`src/rtl/shift_pkg.sv`:
```
// Shared definitions for the universal shift register and its serial deserializer:
// mode-select encoding and the deserializer state type.
package shift_pkg;

    localparam logic [1:0] MODE_HOLD = 2'b00;
    localparam logic [1:0] MODE_SHR  = 2'b01;
    localparam logic [1:0] MODE_SHL  = 2'b10;
    localparam logic [1:0] MODE_CLR  = 2'b11;

    typedef enum logic {
        IDLE,
        SHIFT
    } state_e;

endpackage

```
`src/rtl/deser_out_reg.sv`:
```
// One-deep output register for the deserializer: valid/ready handshake, sticky overrun
// on dropped words, and parity-error capture alongside the stored word.
module deser_out_reg #(
    parameter int unsigned DATA_W = 4
) (
    input  logic              clk_i,
    input  logic              rst_i,
    input  logic              load_i,
    input  logic [DATA_W-1:0] word_i,
    input  logic              par_err_i,
    input  logic              ovr_clr_i,
    input  logic              ready_i,
    output logic [DATA_W-1:0] dout_o,
    output logic              valid_o,
    output logic              overrun_o,
    output logic              par_err_o
);

    logic [DATA_W-1:0] dout_q, dout_d;
    logic              valid_q, valid_d;
    logic              overrun_q, overrun_d;
    logic              par_err_q, par_err_d;
    logic              fire;

    always_comb begin
        dout_d    = dout_q;
        valid_d   = valid_q;
        overrun_d = overrun_q;
        par_err_d = par_err_q;
        fire      = valid_q & ready_i;

        if (load_i) begin
            // A word still waiting and not taken this cycle wins; the new one is dropped.
            if (valid_q && !ready_i) begin
                overrun_d = 1'b1;
            end else begin
                dout_d    = word_i;
                valid_d   = 1'b1;
                par_err_d = par_err_i;
            end
        end else if (fire) begin
            valid_d = 1'b0;
        end

        if (ovr_clr_i) begin
            overrun_d = 1'b0;
        end
    end

    always_ff @(posedge clk_i or posedge rst_i) begin
        if (rst_i) begin
            dout_q    <= '0;
            valid_q   <= 1'b0;
            overrun_q <= 1'b0;
            par_err_q <= 1'b0;
        end else begin
            dout_q    <= dout_d;
            valid_q   <= valid_d;
            overrun_q <= overrun_d;
            par_err_q <= par_err_d;
        end
    end

    assign dout_o    = dout_q;
    assign valid_o   = valid_q;
    assign overrun_o = overrun_q;
    assign par_err_o = par_err_q;

endmodule

```
`src/rtl/shift_deserializer.sv`:
```
// Serial-to-parallel receiver for the universal shift register's output (LSB- or MSB-first).
// Optional macro PARITY_CHK_EN appends one even-parity bit per frame and reports parity_err.
module shift_deserializer
    import shift_pkg::*;
#(
    parameter int unsigned WIDTH_LEN = 2,
    parameter int unsigned DATA_W    = 4,
    localparam int unsigned CntW     = $clog2(DATA_W + 1)
) (
    input  logic                 clk,
    input  logic                 rst,
    input  logic                 sin,
    input  logic                 sin_valid,
    input  logic [WIDTH_LEN-1:0] sel,
    output logic [DATA_W-1:0]    dout,
    output logic                 dout_valid,
    input  logic                 dout_ready,
    output logic [CntW-1:0]      bit_cnt,
    output logic                 overrun,
    output logic                 parity_err
);

`ifdef PARITY_CHK_EN
    localparam int unsigned FrameLen = DATA_W + 1;
`else
    localparam int unsigned FrameLen = DATA_W;
`endif

    state_e            state_q, state_d;
    logic [DATA_W-1:0] shreg_q, shreg_d;
    logic [CntW-1:0]   bit_cnt_q, bit_cnt_d;
    logic              dir_q, dir_d;

    logic              accept, clear, dir_now, complete, word_par_err;
    logic [DATA_W-1:0] shifted, word;

    always_comb begin
        accept  = sin_valid && (sel == WIDTH_LEN'(MODE_SHR) || sel == WIDTH_LEN'(MODE_SHL));
        clear   = (sel == WIDTH_LEN'(MODE_CLR));
        // Direction is taken from sel only on the first bit of a word (dir 1 = MSB-first).
        dir_now = (state_q == IDLE) ? (sel == WIDTH_LEN'(MODE_SHL)) : dir_q;
        shifted = dir_now ? {shreg_q[DATA_W-2:0], sin} : {sin, shreg_q[DATA_W-1:1]};

        shreg_d   = shreg_q;
        bit_cnt_d = bit_cnt_q;
        state_d   = state_q;
        dir_d     = dir_q;
        complete  = 1'b0;

        if (clear) begin
            shreg_d   = '0;
            bit_cnt_d = '0;
            state_d   = IDLE;
        end else if (accept) begin
            dir_d = dir_now;
            // The trailing parity bit, when present, never enters the data register.
            if (bit_cnt_q < CntW'(DATA_W)) begin
                shreg_d = shifted;
            end
            if (bit_cnt_q == CntW'(FrameLen - 1)) begin
                complete  = 1'b1;
                bit_cnt_d = '0;
                state_d   = IDLE;
            end else begin
                bit_cnt_d = bit_cnt_q + CntW'(1);
                state_d   = SHIFT;
            end
        end

`ifdef PARITY_CHK_EN
        word         = shreg_q;
        word_par_err = (^shreg_q) ^ sin;
`else
        word         = shifted;
        word_par_err = 1'b0;
`endif
    end

    always_ff @(posedge clk or posedge rst) begin
        if (rst) begin
            state_q   <= IDLE;
            shreg_q   <= '0;
            bit_cnt_q <= '0;
            dir_q     <= 1'b0;
        end else begin
            state_q   <= state_d;
            shreg_q   <= shreg_d;
            bit_cnt_q <= bit_cnt_d;
            dir_q     <= dir_d;
        end
    end

    deser_out_reg #(
        .DATA_W (DATA_W)
    ) u_out_reg (
        .clk_i     (clk),
        .rst_i     (rst),
        .load_i    (complete),
        .word_i    (word),
        .par_err_i (word_par_err),
        .ovr_clr_i (clear),
        .ready_i   (dout_ready),
        .dout_o    (dout),
        .valid_o   (dout_valid),
        .overrun_o (overrun),
        .par_err_o (parity_err)
    );

    assign bit_cnt = bit_cnt_q;

endmodule

```
`config.mk`:
```
export PLATFORM = asap7
export DESIGN_NAME = shift_deserializer
export DESIGN_NICKNAME = d
export VERILOG_FILES = /design/src/rtl/shift_pkg.sv /design/src/rtl/deser_out_reg.sv /design/src/rtl/shift_deserializer.sv
export SDC_FILE = /design/constraint.sdc
export NUM_CORES = 1
export LEC_CHECK = 0
export BUFFER_PORTS_ARGS = -buffer_cell BUFx2_ASAP7_75t_R
export CAP_MARGIN = 25
export CORE_MARGIN = 2.5
export CORE_UTILIZATION = 30
export CORNER = WC
export DETAILED_ROUTE_END_ITERATION = 7
export PLACE_DENSITY_LB_ADDON = 0.05
export SLEW_MARGIN = 30
export SYNTH_ARGS = -nofsm -noshare
export SYNTH_HDL_FRONTEND = slang
export SYNTH_HIERARCHICAL = 1
export SYNTH_MINIMUM_KEEP_SIZE = 0
export SYNTH_SLANG_ARGS = --single-unit
export TNS_END_PERCENT = 10
```
`constraint.sdc`:
```
# times in ps, capacitances in fF
create_clock -name clk -period 520 [get_ports clk]
set_input_delay 26 -clock clk [delete_from_list [all_inputs] [get_ports clk]]
set_output_delay 26 -clock clk [all_outputs]
set_load 5 [all_outputs]
```
### Yosys cells after proc, flatten, opt, wreduce, memory -nomap -nowiden

Cells that the tools add are included.

| operators by class | value |
|---|---|
| add/subtract/negate cells | 1 |
| order comparisons | 1 |
| equality and inequality tests | 5 |
| multiplexer cells | 20 |
| bitwise gates (word level) | 3 |
| reduce and logical (&&, ||, !) cells | 14 |

Operators by type and width:

| cell | count |
|---|---|
| two-way mux 4 bit | 4 |
| two-way mux 1 bit | 13 |
| AND reduction 2 bit | 5 |
| nonzero test 2 bit | 5 |
| two-way mux 3 bit | 3 |
| equality test 2 bit (second input constant) | 2 |
| adder 3 x 1 -> 3 bit (second input constant) | 1 |
| equality test 3 x 2 -> 1 bit (second input constant) | 1 |
| less-than comparator 3 bit (second input constant) | 1 |
| equality test 2 x 1 -> 1 bit (second input constant) | 1 |
| logical AND 1 bit | 2 |
| != test 2 bit (second input constant) | 1 |
| inverter 1 bit | 2 |
| AND 1 bit | 1 |
| zero test 1 bit | 1 |
| logical OR 1 bit | 1 |

| storage, ports and cells | value |
|---|---|
| bits in registers | 15 |
| input port bits | 7 |
| output and inout bits | 10 |
| logic and storage cells | 51 |

### Logic depth before layout (Yosys ltp)

Gate-level depths: netlist of run 1.

| depth | value |
|---|---|
| depth in word-level cells | 7 |
| depth in mapped cells | 7 |
| gate-level depth less buffers | 7 |

### By module

Netlist of run 1, hierarchy kept.

Modules (own cells, without submodules):

| module | instances | cells an instance | area an instance (µm²) | sequential area each (µm²) |
|---|---|---|---|---|
| shift_deserializer | 1 | 66 | 8.792 | 3.412 |
| deser_out_reg | 1 | 31 | 4.476 | 2.654 |

### Least setup slack after synthesis of run 1

No wires, ideal clock.

| timing path | value |
|---|---|
| kind | register -> register |
| start point | register bit_cnt_q[0], in the netlist bit_cnt[0] |
| end point | register u_out_reg.dout_q[0], in the netlist u_out_reg/dout_o[0] |
| setup time | 35.1 ps |
| arrival time | 342.6 ps |
| data required time | 484.9 ps |
| slack | 142.4 ps |
| stages on the path, launching flop included | 8 |
| path buffers | 1 |
| clock period less this slack | 377.6 ps |
| cells stage by stage | DFFASRHQNx1 BUFx2 OR2x2 OR3x1 INVx1 OAI21x1 NAND2x1 OA21x2 |

| between the ends | value |
|---|---|
| word-level cells in the longest chain between the ends | 5 |

RTL lines:

| what | line | RTL |
|---|---|---|
| start, declared | shift_deserializer.sv:31 | `logic [CntW-1:0] bit_cnt_q, bit_cnt_d;` |
| start signal, assigned | shift_deserializer.sv:88 | `bit_cnt_q <= bit_cnt_d;` |
| equality test 3 x 2 -> 1 bit | shift_deserializer.sv:60 | `if (bit_cnt_q == CntW'(FrameLen - 1)) begin` |
| two-way mux 1 bit | shift_deserializer.sv:60 |  |
| two-way mux 1 bit | shift_deserializer.sv:54 | `end else if (accept) begin` |
| two-way mux 1 bit | shift_deserializer.sv:50 | `if (clear) begin` |
| via complete | shift_deserializer.sv:34 | `logic accept, clear, dir_now, complete, word_par_err;` |
| AND reduction 2 bit (no source line) | n/a |  |
| end signal, assigned | deser_out_reg.sv:57 | `dout_q <= dout_d;` |
| end, declared | deser_out_reg.sv:19 | `logic [DATA_W-1:0] dout_q, dout_d;` |

The timed path passes the listed nets, and every way through them passes these cells.
A chain may end at the register's enable or synchronous reset.

### Final worst setup path of run 1

| timing path | value |
|---|---|
| start point | register bit_cnt_q[0], in the netlist bit_cnt[0] |
| end point | register u_out_reg.dout_q[3], in the netlist u_out_reg/dout_o[3] |

The elaborated chain is that of the path after synthesis.

==> impl_metrics.env, run 1 <==
export IMPL_cts_max_level=1
export IMPL_worst_pin_slew_ps=134
export IMPL_hold_ws_ps=12.2
export IMPL_min_period_over_period_pct=77.2
export IMPL_grt_max_degree=11
export IMPL_slew_limit_headroom_pct=58.1
export IMPL_num_fill_cells=223
export IMPL_fmax_ghz=2.49
export IMPL_grt_pass1_wl_um=401
export IMPL_grt_pass1_vias=785
export IMPL_setup_tns_ps=0
export IMPL_clkPwrFrac_pct=14.1
export IMPL_via_per_inst=4.97
export IMPL_slowest_stage="DFFASRHQNx1"
export IMPL_cts_buffers=3
export IMPL_clk_latency_ps=64
export IMPL_dp_hpwl_um=200
export IMPL_die_y_um=11.7
export IMPL_grt_ovfl_total=0
export IMPL_area_growth_pct=22.7
export IMPL_critPathKind="flop to flop"
export IMPL_ys_seq_area_share_pct=45.7
export IMPL_pwr_share_seq_pct=42.2
export IMPL_syn_area_um2=13.3
export IMPL_maxSlewViolCount=0
export IMPL_cts_root_buf="BUFx2"
export IMPL_drt_pre_antenna_iters=2
export IMPL_grtUsageTotal_pct=2.33
export IMPL_power_density_nw_per_um2=5860
export IMPL_place_ws_ps=123
export IMPL_num_nets_final=137
export IMPL_p_total_mw=0.0954
export IMPL_die_w_um=11.7
export IMPL_setup_viol=0
export IMPL_p_sw_share_pct=39.4
export IMPL_timing_hold_worst_class="input pin to async pin"
export IMPL_crit_path_max_fanout=10
export IMPL_drtIter0Drc=17
export IMPL_cap_violations=0
export IMPL_wl_um=250
export IMPL_netSwitchingPower_mw=0.0376
export IMPL_place_congestion=0.469
export IMPL_fin_ws_ps=118
export IMPL_floorplan_initialDensity_pct=32.4
export IMPL_drive_above_1_share_pct=35.9
export IMPL_dieArea_um2=136
export IMPL_internal_power_mw=0.0577
export IMPL_wl_m2_um=103
export IMPL_clkTransAtPathRegs_ps=43
export IMPL_crit_required_ps=559
export IMPL_cts_tree="built"
export IMPL_synth_top_cell_area_share_pct=45.7
export IMPL_rows=23
export IMPL_num_io_pins=17
export IMPL_final_antenna_net_count=0
export IMPL_crit_chain="OR2x2, OR3x1, INVx1, OAI21x1, NAND2x1, OA21x2"
export IMPL_drc=0
export IMPL_diodes=0
export IMPL_vdd_drop_max_mv=1.47
export IMPL_rsz0062_at_grt="false"
export IMPL_cp_depth=6
export IMPL_worst_path_buf_inv=1
export IMPL_wl_m3_um=112
export IMPL_synth_common_cells="INVx1, DFFASRHQNx1, NAND2x1, OA21x2, OA211x2"
export IMPL_synth_warnings=33
export IMPL_arrival_ps=440
export IMPL_syn_inst=97
export IMPL_synthFlopType="DFFASRHQNx1"
export IMPL_finalClockSkew_ps=4.55
export IMPL_synth_seq_cells=16
export IMPL_clk_path_buf_depth=2
export IMPL_ys_types=23
export IMPL_post_cts_resized=0
export IMPL_post_drt_wl_per_cell_um=1.44
export IMPL_core_um2=40.9
export IMPL_r2r_cells=6
export IMPL_cp_start_kind="flop"
export IMPL_final_hold_violation_count=0
export IMPL_synth_area_leaders="DFFASRHQNx1, NAND2x1, OA21x2"
export IMPL_min_period_ps=402
export IMPL_cp_top_family="flip-flops"
export IMPL_pwr_share_comb_pct=43.7
export IMPL_yosysTopAreaCell="DFFASRHQNx1"
export IMPL_portBuffers=16
export IMPL_wl_m4_um=21
export IMPL_numClockSinks=16
export IMPL_outcome="finished clean"
export IMPL_syn_area_per_cell_um2=0.137
export IMPL_leakage_nw=135
export IMPL_end_kind="flop"
export IMPL_async_reset_ff_share_pct=100
export IMPL_vias=865
export IMPL_cp_slowest_stage_delay_ps=132
export IMPL_synth_most_common_cell="INVx1"
==> cells by family (layout without fill, tap and decap cells) <==
group	Yosys count	after routing	synth area share [%]
AO/OA/AOI/OAI	29	29	25.9
AND/OR/NAND/NOR	22	22	14.6
other	3	17	0.989
buffers and inverters	26	43	11.5
XOR/XNOR	1	1	1.21
flip-flops	16	16	45.7
==> area by class of cell <==
class,count,area [um^2],share of cell area (%)
flip-flops and latches,16,6.07,37.2
multi-input cells,52,5.54,34.0
tie cells,17,0.744,4.57
repair buffers,21,1.53,9.40
well taps,46,1.34,8.24
clock buffers,3,0.219,1.34
inverters,19,0.846,5.19
==> per-layer routing <==
metal | share of wire [%] | track usage (%)
M2 | 41 | 5.05
M3 | 45 | 3.98
M4 | 8.4 | 1.26
M5 | 5.2 | 1.17
M6 | 0 | 0
M7 | 0 | 0
==> repair_timing <==
action	4_1_cts	5_1_grt
hold buffers	5	0
hold endpoints to repair	19	0
setup buffers	0	0
==> power groups by stage <==
stage / sequential (mW) / combinational [mW] / clock (mW)
2_1_floorplan: 0.0398 / 0.0363 / 0
3_3_place_gp: 0.0412 / 0.0419 / 0
3_5_place_dp: 0.0410 / 0.0420 / 0
4_1_cts: 0.0404 / 0.0426 / 0.0140
5_1_grt: 0.0410 / 0.0445 / 0.0150
6_report: 0.0403 / 0.0417 / 0.0134
==> metrics by stage <==
step	area, um^2	utilization (%)	cells
after floorplan	13.9	-	111
after detailed placement	15.7	38.4	166
final	16.3	39.8	174
after CTS	16.3	39.8	174
after global routing	16.3	39.8	174
after global placement	15.7	38.4	166
==> flip-flops by register name (all words and copies together) (netlist names) <==
| name | flops |
|---|---|
| u_out_reg/dout_o | 4 |
| dir_q | 1 |
| state_q | 1 |
| bit_cnt | 3 |
| u_out_reg/overrun_o | 1 |
| shreg_q | 4 |
| u_out_reg/par_err_o | 1 |
| u_out_reg/valid_o | 1 |
==> layout by cell type (no fill, tap or decap), types with 3 or more instances in the layout <==
cell type    synthesis  layout
NAND2x1             13      13
OA21x2               8       8
TIEHIx1              2      16
OR3x1                3       3
AOI21x1              3       3
OAI21x1              5       5
NOR2x1               3       3
DFFASRHQNx1         16      16
OA211x2              6       6
BUFx2                3      24
INVx1               18      18
==> tightest hold or removal path, stage by stage <==
cell   delay (ps)
BUFx2          23
BUFx2          28
INVx1          55
==> final timing paths <==
check / slack (ps) / end / from
worst max-delay path: 118 / u_out_reg/dout_o[3] / bit_cnt[0]
worst min-delay path: 12 / bit_cnt[1] / rst
worst max register to register: 118 / u_out_reg/dout_o[3] / bit_cnt[0]
worst min register to register: 84 / u_out_reg/overrun_o / u_out_reg/overrun_o
max in group asynchronous: 463 / u_out_reg/dout_o[3] / rst
min in group clk: 16 / bit_cnt[0] / sel[0]
Power figures use the tool's default switching activity.
==> run 2, diff against run 1 <==
Clock period 520 ps to 362 ps, I/O delays scaled along.
==> run 2 against run 1 <==
Flip-flop and latch count did not move; global-route usage barely moved; hold slack got worse by 6.2 ps; clock skew rose by 0.42 ps; cell area rose by 4.1%; setup slack got worse by 100 ps; sequential share of layout area fell by 1.5 points; clock-buffer cell count did not move; highest routed layer unchanged.
==> impl_metrics.env, run 2 (synthesis gave the netlist of run 1 again) <==
export IMPL_clk_path_buf_depth=2
export IMPL_wl_um=253
export IMPL_vdd_drop_max_mv=2.11
export IMPL_timing_hold_worst_class="input pin to async pin"
export IMPL_cp_start_kind="flop"
export IMPL_worst_pin_slew_ps=130
export IMPL_core_um2=40.9
export IMPL_mostFrequentLayoutCell="BUFx2"
export IMPL_grt_pass1_vias=828
export IMPL_min_period_over_period_pct=96.3
export IMPL_crit_path_max_fanout=8
export IMPL_critPathKind="flop to flop"
export IMPL_layout_common_cells="BUFx2, INVx1, DFFASRHQNx1, TIEHIx1, NAND2x1"
export IMPL_area_growth_pct=27.8
export IMPL_cts_max_level=1
export IMPL_end_kind="flop"
export IMPL_cts_buffers=3
export IMPL_slowest_stage="DFFASRHQNx1"
export IMPL_cap_violations=0
export IMPL_diodes=0
export IMPL_cts_tree="built"
export IMPL_post_route_util_pct=41.4
export IMPL_crit_required_ps=399
export IMPL_place_congestion=0.469
export IMPL_arrival_ps=385
export IMPL_cp_slowest_stage_delay_ps=98
export IMPL_fin_area_um2=17.0
export IMPL_cts_root_buf="BUFx2"
export IMPL_final_antenna_net_count=0
export IMPL_setup_tns_ps=0
export IMPL_grtUsageTotal_pct=2.36
export IMPL_drt_pre_antenna_iters=2
export IMPL_final_hold_violation_count=0
export IMPL_timing_rr_start="bit_cnt[0]"
export IMPL_rows=23
export IMPL_min_period_ps=349
export IMPL_grt_pass1_wl_um=408
export IMPL_numClockSinks=16
export IMPL_leakage_nw=146
export IMPL_postPlaceCellArea_um2=16.2
export IMPL_outcome="finished clean"
export IMPL_slew_limit_headroom_pct=59.4
export IMPL_wl_m4_um=29
export IMPL_drive_above_1_share_pct=40.9
export IMPL_p_total_mw=0.139
export IMPL_wl_m3_um=112
export IMPL_power_density_nw_per_um2=8210
export IMPL_vias=912
export IMPL_setup_viol=0
export IMPL_clkTransAtPathRegs_ps=42
export IMPL_grt_max_degree=10
export IMPL_dieArea_um2=136
export IMPL_maxSlewViolCount=0
export IMPL_drtIter0Drc=18
export IMPL_die_y_um=11.7
export IMPL_drc=0
export IMPL_wl_m2_um=101
export IMPL_num_nets_final=146
export IMPL_dp_hpwl_um=209
export IMPL_crit_chain="OR2x2, OR3x1, INVx2, OAI21x1, NAND2x1, OA21x2"
export IMPL_num_fill_cells=235
export IMPL_fmax_ghz=2.87
export IMPL_via_per_inst=4.98
export IMPL_post_drt_wl_per_cell_um=1.38
export IMPL_hold_ws_ps=6.00
export IMPL_clk_latency_ps=63
export IMPL_grt_ovfl_total=0
export IMPL_rsz0062_at_grt="false"
export IMPL_r2r_cells=6
export IMPL_die_w_um=11.7
export IMPL_floorplan_initialDensity_pct=32.4
export IMPL_num_io_pins=17
export IMPL_portBuffers=16
export IMPL_crit_start="bit_cnt[0]"
export IMPL_finalClockSkew_ps=4.97
[run 2: what timing repair did]
item / in CTS / in global routing
endpoints found under the setup margin: 0 / 4
hold endpoints to repair: 19 / 0
hold buffers: 5 / 0
setup buffers: 0 / 2
resized for setup: 0 / 1
[run 2: path summary, 6_finish.rpt]
| check | end | slack, ps |
|---|---|---|
| worst min register to register | u_out_reg/overrun_o | 84 |
| worst max register to register | u_out_reg/dout_o[3] | 13 |
| worst min-delay path | shreg_q[1] | 6 |
| max in group asynchronous | u_out_reg/dout_o[1] | 311 |
| min in group clk | u_out_reg/valid_o | 15 |
| worst max-delay path | u_out_reg/dout_o[3] | 13 |
[run 2: critical path: cells and delay by family, from the launching register on]
kind            cells  cell delay, ps
simple gates        3             128
flops               1              98
compound gates      2              79
buf+inv             1              17
[run 2: per-layer routing]
layer	global-route usage, %	vias up	part of all wire, %
M1	-	369	-
M2	5.03	498	40
M3	4.05	37	44
M4	1.62	8	11
M7	0	-	0
M5	0.930	0	3.6
M6	0	0	0
[run 2: where the power goes]
part	internal [mW]	leakage (nW)	switching (mW)
clock network	0.00669	2.83	0.0120
registers	0.0489	37.8	0.00766
logic	0.0290	105	0.0348
[run 2: cell type report]
class | count | area (um^2) | area share [%]
Inverter | 19 | 0.860 | 5.07
Timing Repair Buffer | 30 | 2.19 | 12.9
Clock buffer | 3 | 0.219 | 1.29
Tap cell | 46 | 1.34 | 7.91
Sequential cell | 16 | 6.07 | 35.8
Tie cell | 17 | 0.744 | 4.39
Multi-Input combinational cell | 52 | 5.54 | 32.7
[run 2: through the flow]
stage,setup slack [ps],instances
floorplan,-9.74,111
global placement,14.8,173
detailed placement,10.0,173
CTS,3.22,181
global route,1.28,183
finish,13.4,183
==> run 3, diff against run 2 <==
Settings changed: RECOVER_POWER set to 100.
==> run 3 against run 2 <==
Non-clock buffer count did not move; hold slack barely moved; die area did not move; core utilization fell by 0.071 points; combinational power fell by 0.9%; sequential share of layout area rose by 0.061 points; clock-buffer cell count did not move; clock skew did not move; flip-flop and latch count did not move; first-iteration DRC count did not move; via count did not move; global-route usage did not move; critical path type unchanged; largest power group unchanged; highest routed layer unchanged.
==> impl_metrics.env, run 3 (synthesis gave the netlist of run 1 again) <==
export IMPL_rows=23
export IMPL_grt_ovfl_total=0
export IMPL_cts_root_buf="BUFx2"
export IMPL_setup_viol=0
export IMPL_drt_pre_antenna_iters=2
export IMPL_fmax_ghz=2.87
export IMPL_cts_tree="built"
export IMPL_layout_common_cells="BUFx2, INVx1, DFFASRHQNx1, TIEHIx1, NAND2x1"
export IMPL_drc=0
export IMPL_r2r_cells=6
export IMPL_min_period_over_period_pct=96.3
export IMPL_internal_power_mw=0.0841
export IMPL_route_top_layer_used="M5"
export IMPL_final_hold_violation_count=0
export IMPL_worst_pin_slew_ps=130
export IMPL_clk_path_buf_depth=2
export IMPL_maxSlewViolCount=0
export IMPL_p_total_mw=0.139
export IMPL_slowest_stage="DFFASRHQNx1"
export IMPL_floorplan_initialDensity_pct=32.4
export IMPL_mostFrequentLayoutCell="BUFx2"
export IMPL_critPathKind="flop to flop"
export IMPL_place_congestion=0.469
export IMPL_area_growth_pct=27.6
export IMPL_grt_pass1_vias=828
export IMPL_cts_buffers=3
export IMPL_post_drt_wl_per_cell_um=1.38
export IMPL_diodes=0
export IMPL_numClockSinks=16
export IMPL_crit_path_max_fanout=8
export IMPL_cap_violations=0
export IMPL_final_antenna_net_count=0
export IMPL_pwr_share_seq_pct=40.8
export IMPL_vias=912
export IMPL_clkPwrFrac_pct=13.5
export IMPL_die_y_um=11.7
export IMPL_dieArea_um2=136
export IMPL_drtIter0Drc=18
export IMPL_grtUsageTotal_pct=2.36
export IMPL_r2r_slack_ps=13
export IMPL_clkTransAtPathRegs_ps=42
export IMPL_cts_max_level=1
export IMPL_wl_m4_um=29
export IMPL_clk_latency_ps=63
export IMPL_num_io_pins=17
export IMPL_fin_cells=183
export IMPL_arrival_ps=385
export IMPL_slew_limit_headroom_pct=59.4
export IMPL_end_kind="flop"
export IMPL_core_um2=40.9
export IMPL_cp_start_kind="flop"
export IMPL_hold_ws_ps=5.98
export IMPL_pwr_share_comb_pct=45.7
export IMPL_rsz0062_at_grt="false"
export IMPL_die_w_um=11.7
export IMPL_p_sw_share_pct=39.2
export IMPL_wl_um=253
export IMPL_min_period_ps=349
export IMPL_grt_max_degree=10
export IMPL_grt_pass1_wl_um=408
export IMPL_cp_slowest_stage_delay_ps=98
export IMPL_portBuffers=16
export IMPL_outcome="finished clean"
export IMPL_num_nets_final=146
export IMPL_place_inst=173
export IMPL_timing_rr_start="bit_cnt[0]"
export IMPL_crit_required_ps=399
export IMPL_drive_above_1_share_pct=39.4
export IMPL_via_per_inst=4.98
export IMPL_dp_hpwl_um=209
export IMPL_wl_m2_um=102
export IMPL_timing_hold_worst_class="input pin to async pin"
export IMPL_wl_m3_um=112
export IMPL_finalClockSkew_ps=4.97
export IMPL_power_density_nw_per_um2=8190
export IMPL_r2r_end="u_out_reg/dout_o[3]"
export IMPL_leakage_nw=145
export IMPL_netSwitchingPower_mw=0.0543
export IMPL_crit_chain="OR2x2, OR3x1, INVx2, OAI21x1, NAND2x1, OA21x2"
export IMPL_num_fill_cells=237
export IMPL_vdd_drop_max_mv=2.10
run 3: cell count changes in the layout (fill, tap and decap cells not counted):
cell    previous run  this run
AO22x2             2         0
AO22x1             0         2
run 3: worst max-delay path, delay by kind of cell, from the launching register on:
kind	cells	cell delay [ps]
compound gates	2	79
flops	1	98
buf+inv	1	17
simple gates	3	128
run 3: metal layers:
metal | vias up | global-route usage (%)
M1 | 369 | -
M7 | - | 0
M3 | 37 | 4.05
M6 | 0 | 0
M2 | 498 | 5.03
M5 | 0 | 0.930
M4 | 8 | 1.62
run 3: per-stage QoR:
step	setup slack [ps]	utilization, %	setup TNS, ps	area (um^2)
4_1_cts	3.22	41.1	0	16.8
3_3_place_gp	14.8	39.6	0	16.2
6_report	13.4	41.4	0	16.9
3_5_place_dp	10.0	39.6	0	16.2
5_1_grt	1.28	41.4	0	16.9
2_1_floorplan	-9.74	-	-48.7	13.9
run 3: power groups by stage:
stage                     clock (mW)  combinational (mW)  sequential (mW)
after global placement             0              0.0639           0.0577
after global routing          0.0206              0.0673           0.0575
after detailed placement           0              0.0642           0.0577
after floorplan                    0              0.0522           0.0572
after CTS                     0.0194              0.0650           0.0567
final                         0.0187              0.0633           0.0566
run 3: area by class of cell:
cell class	count	area, um^2	share of cell area (%)
tap	46	1.34	7.92
sequential	16	6.07	35.8
clock buffer	3	0.219	1.29
tie	17	0.744	4.39
timing repair buffer	30	2.19	12.9
multi-input combinational	52	5.51	32.6
inverter	19	0.860	5.08
run 3: worst max-delay path by stage:
stage,from,endpoint,slack [ps],cells past startpoint
2_1_floorplan,bit_cnt[0],u_out_reg/dout_o[0],-10,7
3_3_place_gp,bit_cnt[1],u_out_reg/dout_o[3],15,6
4_1_cts,bit_cnt[1],u_out_reg/dout_o[3],3,6
6_report,bit_cnt[0],u_out_reg/dout_o[3],13,6
3_5_place_dp,bit_cnt[1],u_out_reg/dout_o[1],10,6
5_1_grt,bit_cnt[0],u_out_reg/dout_o[3],1,6
run 3: timing repair:
| item | CTS | global route |
|---|---|---|
| endpoints found under the hold margin | 19 | 0 |
| endpoints found under the setup margin | 0 | 4 |
| hold buffers | 5 | 0 |
| setup buffers | 0 | 2 |
| resized for setup | 0 | 1 |
